File: src/rtl/multicycle_seq_ctrl_if.sv
// Shared instruction/data memory port of the multi-cycle RV32I core.
//   mem_req   : access request (controller -> memory)
//   mem_we    : store strobe, qualifies mem_req
//   addr_sel  : address mux select, 0 = PC, 1 = ALU result
//   mem_ready : completion of the current request (memory -> controller)
interface multicycle_seq_ctrl_if;
  logic mem_req;
  logic mem_we;
  logic addr_sel;
  logic mem_ready;

  modport master (
    output mem_req,
    output mem_we,
    output addr_sel,
    input  mem_ready
  );

  modport slave (
    input  mem_req,
    input  mem_we,
    input  addr_sel,
    output mem_ready
  );
endinterface

File: src/rtl/multicycle_seq_ctrl.sv
// Sequencing controller for the multi-cycle RV32I core. Steps each instruction through
// FETCH/DECODE/EXEC/MEM/WB over one shared memory port, drives the datapath strobes and
// selects, counts retired instructions and traps on illegal opcodes or memory timeouts.
// Ports:
//   clk_i, rst_i   : clock, synchronous active-high reset
//   mem            : memory handshake (master side)
//   opcode_i       : IR[6:0], stable from DECODE to the end of the instruction
//   br_taken_i     : branch-compare result, valid in EXEC
//   ir_we_o        : latch IR
//   pc_we_o        : update PC; pc_src_o 0=PC+4, 1=PC+imm, 2=(rs1+imm)&~1
//   rf_we_o        : register-file write; wb_sel_o 0=ALU, 1=mem data, 2=PC+4
//   alu_a_sel_o    : ALU operand A, 0=rs1, 1=PC
//   state_o        : FETCH=0 DECODE=1 EXEC=2 MEM=3 WB=4 TRAP=7
//   trap_o         : sticky trap flag; trap_cause_o 0=none, 1=illegal, 2=mem timeout
//   instret_o      : retired-instruction counter (wraps)
module multicycle_seq_ctrl #(
  parameter int unsigned MEM_TIMEOUT = 16,
  parameter int unsigned CNT_W       = 32
) (
  input  logic                  clk_i,
  input  logic                  rst_i,
  multicycle_seq_ctrl_if.master mem,
  input  logic [6:0]            opcode_i,
  input  logic                  br_taken_i,
  output logic                  ir_we_o,
  output logic                  pc_we_o,
  output logic [1:0]            pc_src_o,
  output logic                  rf_we_o,
  output logic [1:0]            wb_sel_o,
  output logic                  alu_a_sel_o,
  output logic [2:0]            state_o,
  output logic                  trap_o,
  output logic [1:0]            trap_cause_o,
  output logic [CNT_W-1:0]      instret_o
);

  typedef enum logic [2:0] {
    StFetch  = 3'd0,
    StDecode = 3'd1,
    StExec   = 3'd2,
    StMem    = 3'd3,
    StWb     = 3'd4,
    StTrap   = 3'd7
  } state_e;

  // Wait count at which a still-unready access has used up its budget.
  localparam logic [7:0] WaitLast = 8'(MEM_TIMEOUT - 1);

  state_e           state_q, state_d;
  logic [7:0]       wait_q, wait_d;
  logic             trap_q, trap_d;
  logic [1:0]       cause_q, cause_d;
  logic [CNT_W-1:0] instret_q, instret_d;
  logic             retire;

  // Opcode classes
  logic op_r, op_i, op_load, op_store, op_branch, op_jal, op_jalr, op_lui, op_auipc, op_legal;
  assign op_r      = (opcode_i == 7'b0110011);
  assign op_i      = (opcode_i == 7'b0010011);
  assign op_load   = (opcode_i == 7'b0000011);
  assign op_store  = (opcode_i == 7'b0100011);
  assign op_branch = (opcode_i == 7'b1100011);
  assign op_jal    = (opcode_i == 7'b1101111);
  assign op_jalr   = (opcode_i == 7'b1100111);
  assign op_lui    = (opcode_i == 7'b0110111);
  assign op_auipc  = (opcode_i == 7'b0010111);
  assign op_legal  = op_r | op_i | op_load | op_store | op_branch | op_jal | op_jalr |
                     op_lui | op_auipc;

  // Timeout fires on the MEM_TIMEOUT-th unready cycle; a ready in that cycle still wins.
  logic in_access, timeout;
  assign in_access = (state_q == StFetch) || (state_q == StMem);
  assign timeout   = in_access && !mem.mem_ready && (wait_q == WaitLast);
  assign wait_d    = (in_access && !mem.mem_ready && !timeout) ? wait_q + 8'd1 : 8'd0;

  // State register
  always_ff @(posedge clk_i) begin
    if (rst_i) begin
      state_q   <= StFetch;
      wait_q    <= 8'd0;
      trap_q    <= 1'b0;
      cause_q   <= 2'd0;
      instret_q <= '0;
    end else begin
      state_q   <= state_d;
      wait_q    <= wait_d;
      trap_q    <= trap_d;
      cause_q   <= cause_d;
      instret_q <= instret_d;
    end
  end

  // Next-state logic
  always_comb begin
    state_d = state_q;
    trap_d  = trap_q;
    cause_d = cause_q;
    case (state_q)
      StFetch: begin
        if (mem.mem_ready) begin
          state_d = StDecode;
        end else if (timeout) begin
          state_d = StTrap;
          trap_d  = 1'b1;
          cause_d = 2'd2;
        end
      end
      StDecode: begin
        if (op_legal) begin
          state_d = StExec;
        end else begin
          state_d = StTrap;
          trap_d  = 1'b1;
          cause_d = 2'd1;
        end
      end
      StExec: begin
        if (op_load || op_store) state_d = StMem;
        else if (op_branch)      state_d = StFetch;
        else                     state_d = StWb;
      end
      StMem: begin
        if (mem.mem_ready) begin
          state_d = op_load ? StWb : StFetch;
        end else if (timeout) begin
          state_d = StTrap;
          trap_d  = 1'b1;
          cause_d = 2'd2;
        end
      end
      StWb:    state_d = StFetch;
      StTrap:  state_d = StTrap;
      default: state_d = StFetch;
    endcase
  end

  // Output logic; everything is held low while reset is asserted.
  always_comb begin
    mem.mem_req  = 1'b0;
    mem.mem_we   = 1'b0;
    mem.addr_sel = 1'b0;
    ir_we_o      = 1'b0;
    pc_we_o      = 1'b0;
    pc_src_o     = 2'd0;
    rf_we_o      = 1'b0;
    wb_sel_o     = 2'd0;
    alu_a_sel_o  = 1'b0;
    retire       = 1'b0;
    if (!rst_i) begin
      case (state_q)
        StFetch: begin
          mem.mem_req = 1'b1;
          ir_we_o     = mem.mem_ready;
        end
        StExec: begin
          alu_a_sel_o = op_auipc;
          if (op_branch) begin
            pc_we_o  = 1'b1;
            pc_src_o = br_taken_i ? 2'd1 : 2'd0;
            retire   = 1'b1;
          end
        end
        StMem: begin
          mem.mem_req  = 1'b1;
          mem.addr_sel = 1'b1;
          mem.mem_we   = op_store;
          if (op_store && mem.mem_ready) begin
            pc_we_o = 1'b1;
            retire  = 1'b1;
          end
        end
        StWb: begin
          rf_we_o  = 1'b1;
          pc_we_o  = 1'b1;
          retire   = 1'b1;
          wb_sel_o = op_load ? 2'd1 : ((op_jal || op_jalr) ? 2'd2 : 2'd0);
          pc_src_o = op_jal ? 2'd1 : (op_jalr ? 2'd2 : 2'd0);
        end
        default: ;
      endcase
    end
  end

  assign instret_d    = instret_q + {{(CNT_W-1){1'b0}}, retire};
  assign state_o      = state_q;
  assign trap_o       = trap_q;
  assign trap_cause_o = cause_q;
  assign instret_o    = instret_q;

endmodule
File: src/flat_wrapper.sv
// flat-port wrapper written by rule: the top's interface ports become plain ports
module multicycle_seq_ctrl_flat 
#(
  parameter int unsigned MEM_TIMEOUT = 16,
  parameter int unsigned CNT_W       = 32
)
  (clk_i, rst_i, opcode_i, br_taken_i, ir_we_o, pc_we_o, pc_src_o, rf_we_o, wb_sel_o, alu_a_sel_o, state_o, trap_o, trap_cause_o, instret_o, mem_mem_req, mem_mem_we, mem_addr_sel, mem_mem_ready);
  multicycle_seq_ctrl_if mem_i ();
  input  logic clk_i;
  input  logic rst_i;
  input  logic [6:0] opcode_i;
  input  logic br_taken_i;
  output logic ir_we_o;
  output logic pc_we_o;
  output logic [1:0] pc_src_o;
  output logic rf_we_o;
  output logic [1:0] wb_sel_o;
  output logic alu_a_sel_o;
  output logic [2:0] state_o;
  output logic trap_o;
  output logic [1:0] trap_cause_o;
  output logic [CNT_W-1:0] instret_o;
  output wire logic [$bits(mem_i.mem_req)-1:0] mem_mem_req;
  output wire logic [$bits(mem_i.mem_we)-1:0] mem_mem_we;
  output wire logic [$bits(mem_i.addr_sel)-1:0] mem_addr_sel;
  input wire logic [$bits(mem_i.mem_ready)-1:0] mem_mem_ready;
  assign mem_mem_req = mem_i.mem_req;
  assign mem_mem_we = mem_i.mem_we;
  assign mem_addr_sel = mem_i.addr_sel;
  assign mem_i.mem_ready = mem_mem_ready;
  multicycle_seq_ctrl #(.MEM_TIMEOUT(MEM_TIMEOUT), .CNT_W(CNT_W)) u_core (.clk_i(clk_i), .rst_i(rst_i), .mem(mem_i), .opcode_i(opcode_i), .br_taken_i(br_taken_i), .ir_we_o(ir_we_o), .pc_we_o(pc_we_o), .pc_src_o(pc_src_o), .rf_we_o(rf_we_o), .wb_sel_o(wb_sel_o), .alu_a_sel_o(alu_a_sel_o), .state_o(state_o), .trap_o(trap_o), .trap_cause_o(trap_cause_o), .instret_o(instret_o));
endmodule
File: config.mk
export PLATFORM = asap7
export DESIGN_NAME = multicycle_seq_ctrl_flat
export DESIGN_NICKNAME = d
export VERILOG_FILES = /design/src/rtl/multicycle_seq_ctrl_if.sv /design/src/rtl/multicycle_seq_ctrl.sv /design/src/flat_wrapper.sv
export SDC_FILE = /design/constraint.sdc
export NUM_CORES = 1
export LEC_CHECK = 0
export BUFFER_PORTS_ARGS = -buffer_cell BUFx4_ASAP7_75t_R
export CAP_MARGIN = 20
export CORE_MARGIN = 0.5
export CORE_UTILIZATION = 56
export CORNER = TC
export CTS_CLUSTER_SIZE = 12
export DETAILED_ROUTE_END_ITERATION = 12
export PLACE_DENSITY = 0.92
export SLEW_MARGIN = 10
export SYNTH_ARGS = -nofsm -noshare
export SYNTH_HDL_FRONTEND = slang
export SYNTH_SLANG_ARGS = --single-unit
export TNS_END_PERCENT = 30
File: constraint.sdc
# times in ps, capacitances in fF
create_clock -name clk_i -period 330 [get_ports clk_i]
set_clock_uncertainty 20 [all_clocks]
set_input_delay 16.5 -clock clk_i [delete_from_list [all_inputs] [get_ports clk_i]]
set_output_delay 16.5 -clock clk_i [all_outputs]
set_load 1 [all_outputs]
==> impl_metrics.ini <==
[logic_synthesis]
ys_top_cells_by_count = INVx1 (57), DFFHQNx1 (46), OR3x1 (33)
synth_ff_type = DFFHQNx1
synth.net_count = 357
synth_seq_area_share = 0.330
yosysWarnings = 1
synth_most_common_cell = INVx1
syn_inst = 346
synth_top_area_share = 0.330
ys_ff_latch = 46
ys_async_sr_fraction = 0
synth_top_area_cell = DFFHQNx1
synth_area_leaders = DFFHQNx1 (33%), OR3x1 (7.1%), AND3x1 (6.7%)
avgSynthCellArea_um2 = 0.117
syn-cell-area_um2 = 40.6
ys_types = 34

[sta]
worstMarginPinSlew_ps = 73.7
fmax_mhz = 2950
hold-worst-slack_ps = 6.23
drv_slew = 0
rsz0062_at_grt = true
finalHoldViolCount = 0
setup_violations = 5
final.setup.worst_slack_ps = -9.22
finalCriticalPeriod_ps = 339
slew_headroom = 0.770
min_period_over_period = 1.03

[worst_setup_path]
critPathKind = reg -> out
setup.worst_path.start_class = flop
ff2ff_setup_slack_ps = -5
path_cells = INVx1 > OR3x1 > BUFx3 > INVx2 > AO33x2 > OA211x2 > BUFx6f
endpoint_kind = primary output
required_ps = 294
cp_max_fo = 4
critical-path-max-stage-delay_ps = 73
arrival_ps = 303
slowest_stage = DFFHQNx1

[power]
p_leak_nw = 59.5
total_power_w = 0.000358
vdd_drop_max_mv = 2.55
powerDensity_mw_per_mm2 = 6710

[routing]
wl_m4_um = 143
m2_length_um = 315
viasPerCell = 7.41
vias = 3832
ant_nets = 0
drt_pre_antenna_iters = 4
wl_m3_um = 472
drt_wl_total_um = 977
drt_iter0_drc = 76
wl_per_cell_um = 1.89
drc = 0

[global_routing]
grtUsageTotal = 0.126
grt_pass1_vias = 3333
overflow = 0
grt_max_degree = 23
grt_pass1_wl_um = 1490

[floorplan]
io_pins = 60
fp.dieW_um = 9.52
num_rows = 31
start_util = 0.573
die_h_um = 9.52
core_area_um2 = 71.0
die-area_um2 = 90.6

[min_path]
holdCritPathClass = in -> reg

[placed_design]
dpl_cell_area_um2 = 49.7
hpwl_um = 651
gp_congestion = 0.594
io_buffers = 59

[clock_tree]
clockBufferDepth = 2
htreeDepth = 2
cts_root_buffer = BUFx2
cts_tree = built
clk_latency_ps = 59
cts.clk_slew.worst_paths_ps = 46
numCtsBuffers = 5
clock_sinks = 46

[layout]
insertedDiodeCount = 0
final_nets = 465
postLayoutCellArea_um2 = 53.3
drive_gt1_frac = 0.411
areaGrowthSynthToFinish_pct = 31.2
fin_util = 0.751

[job]
drv_cap = 0

[outcome]
status = complete, but fails checks
violations = negative setup slack
-- through the flow --
step / std cells / worst slack [ps] / TNS [ps]
floorplan: 346 / 13.1 / 0
global placement: 482 / 6.59 / 0
CTS: 504 / -5.84 / -11.3
global route: 517 / -15.8 / -60.7
detailed placement: 482 / 0.610 / 0
finish: 517 / -9.22 / -17.0
-- critical path: cells and delay by family (launching register included) --
| kind | cells | cell delay, ps |
|---|---|---|
| AND/OR/NAND/NOR | 1 | 22 |
| buffers and inverters | 4 | 71 |
| AO/OA/AOI/OAI | 2 | 76 |
| flip-flops | 1 | 72 |
-- state kept, by name, summed over array words and instances (netlist names) --
name / flops
u_core.instret_o: 32
u_core.wait_q: 8
u_core.state_o: 3
u_core.trap_cause_o: 2
u_core.trap_o: 1
-- metal layers --
metal | global-route usage | up-vias | share of wire
M1 | - | 1433 | -
M2 | 0.300 | 1906 | 0.32
M3 | 0.251 | 418 | 0.48
M4 | 0.0327 | 75 | 0.15
M5 | 0.0316 | 0 | 0.046
M6 | 0 | 0 | 0
M7 | 0 | - | 0
-- cell families (layout without fill, tap and decap cells) --
logic type                Yosys count  count (layout)  synth area share
AOI/OAI and AO/OA                  58              58             0.163
xor gates and xnor gates            5               5            0.0197
buffers and inverters              70             178            0.0936
DFF                                46              46             0.330
and+or+nand+nor                   167             168             0.394
-- final timing paths --
check / from / end / cells after the start
worst min-delay path: rst_i / u_core.instret_o[16] / 4
worst min register to register: u_core.trap_cause_o[0] / u_core.trap_cause_o[0] / 1
worst max register to register: u_core.state_o[0] / u_core.instret_o[26] / 8
worst max-delay path: u_core.state_o[1] / pc_src_o[0] / 7
-- cell usage in the layout (no fill, tap or decap), types with 3 or more instances in the layout --
cell / netlist / routed
OAI21x1: 16 / 16
BUFx4f: 0 / 4
AND4x1: 4 / 4
BUFx3: 2 / 39
NOR3x1: 4 / 4
BUFx4: 0 / 57
OR5x1: 13 / 13
AND3x1: 31 / 31
BUFx2: 8 / 12
AO21x1: 16 / 14
AOI21x1: 4 / 4
NAND2x1: 9 / 8
OA211x2: 6 / 6
OR4x1: 15 / 15
OA21x2: 8 / 8
BUFx6f: 2 / 8
OR3x1: 33 / 33
OR2x2: 16 / 16
DFFHQNx1: 46 / 46
INVx1: 57 / 55
XOR2x2: 3 / 3
AND2x2: 13 / 13
AND5x1: 6 / 6
NOR2x1: 16 / 15
AOI211x1: 4 / 4
-- timing repair --
item,in CTS,in global routing
setup buffers,8,12
cloned,0,1
pin swaps,2,10
endpoints found under the setup margin,3,21
hold endpoints to repair,8,0
resized for setup,7,11
hold buffers,7,0
-- report_power, final --
part / leakage (nW) / total [W] / internal (W) / switching, W
Sequential: 10.1 / 0.000176 / 0.000172 / 0.00000456
Clock: 0.742 / 0.0000848 / 0.0000285 / 0.0000563
Combinational: 48.7 / 0.0000964 / 0.0000526 / 0.0000438
Total: 59.5 / 0.000358 / 0.000253 / 0.000105
-- area by class of cell --
type	count	area (um2)
Timing Repair Buffer	113	11.1
Tap cell	62	1.81
Clock inverter	1	0.102
Multi-Input combinational cell	231	23.7
Fill cell	311	17.6
Clock buffer	7	0.598
Sequential cell	46	13.4
Inverter	57	2.52
No activity file was read; power rests on OpenSTA's default activity.
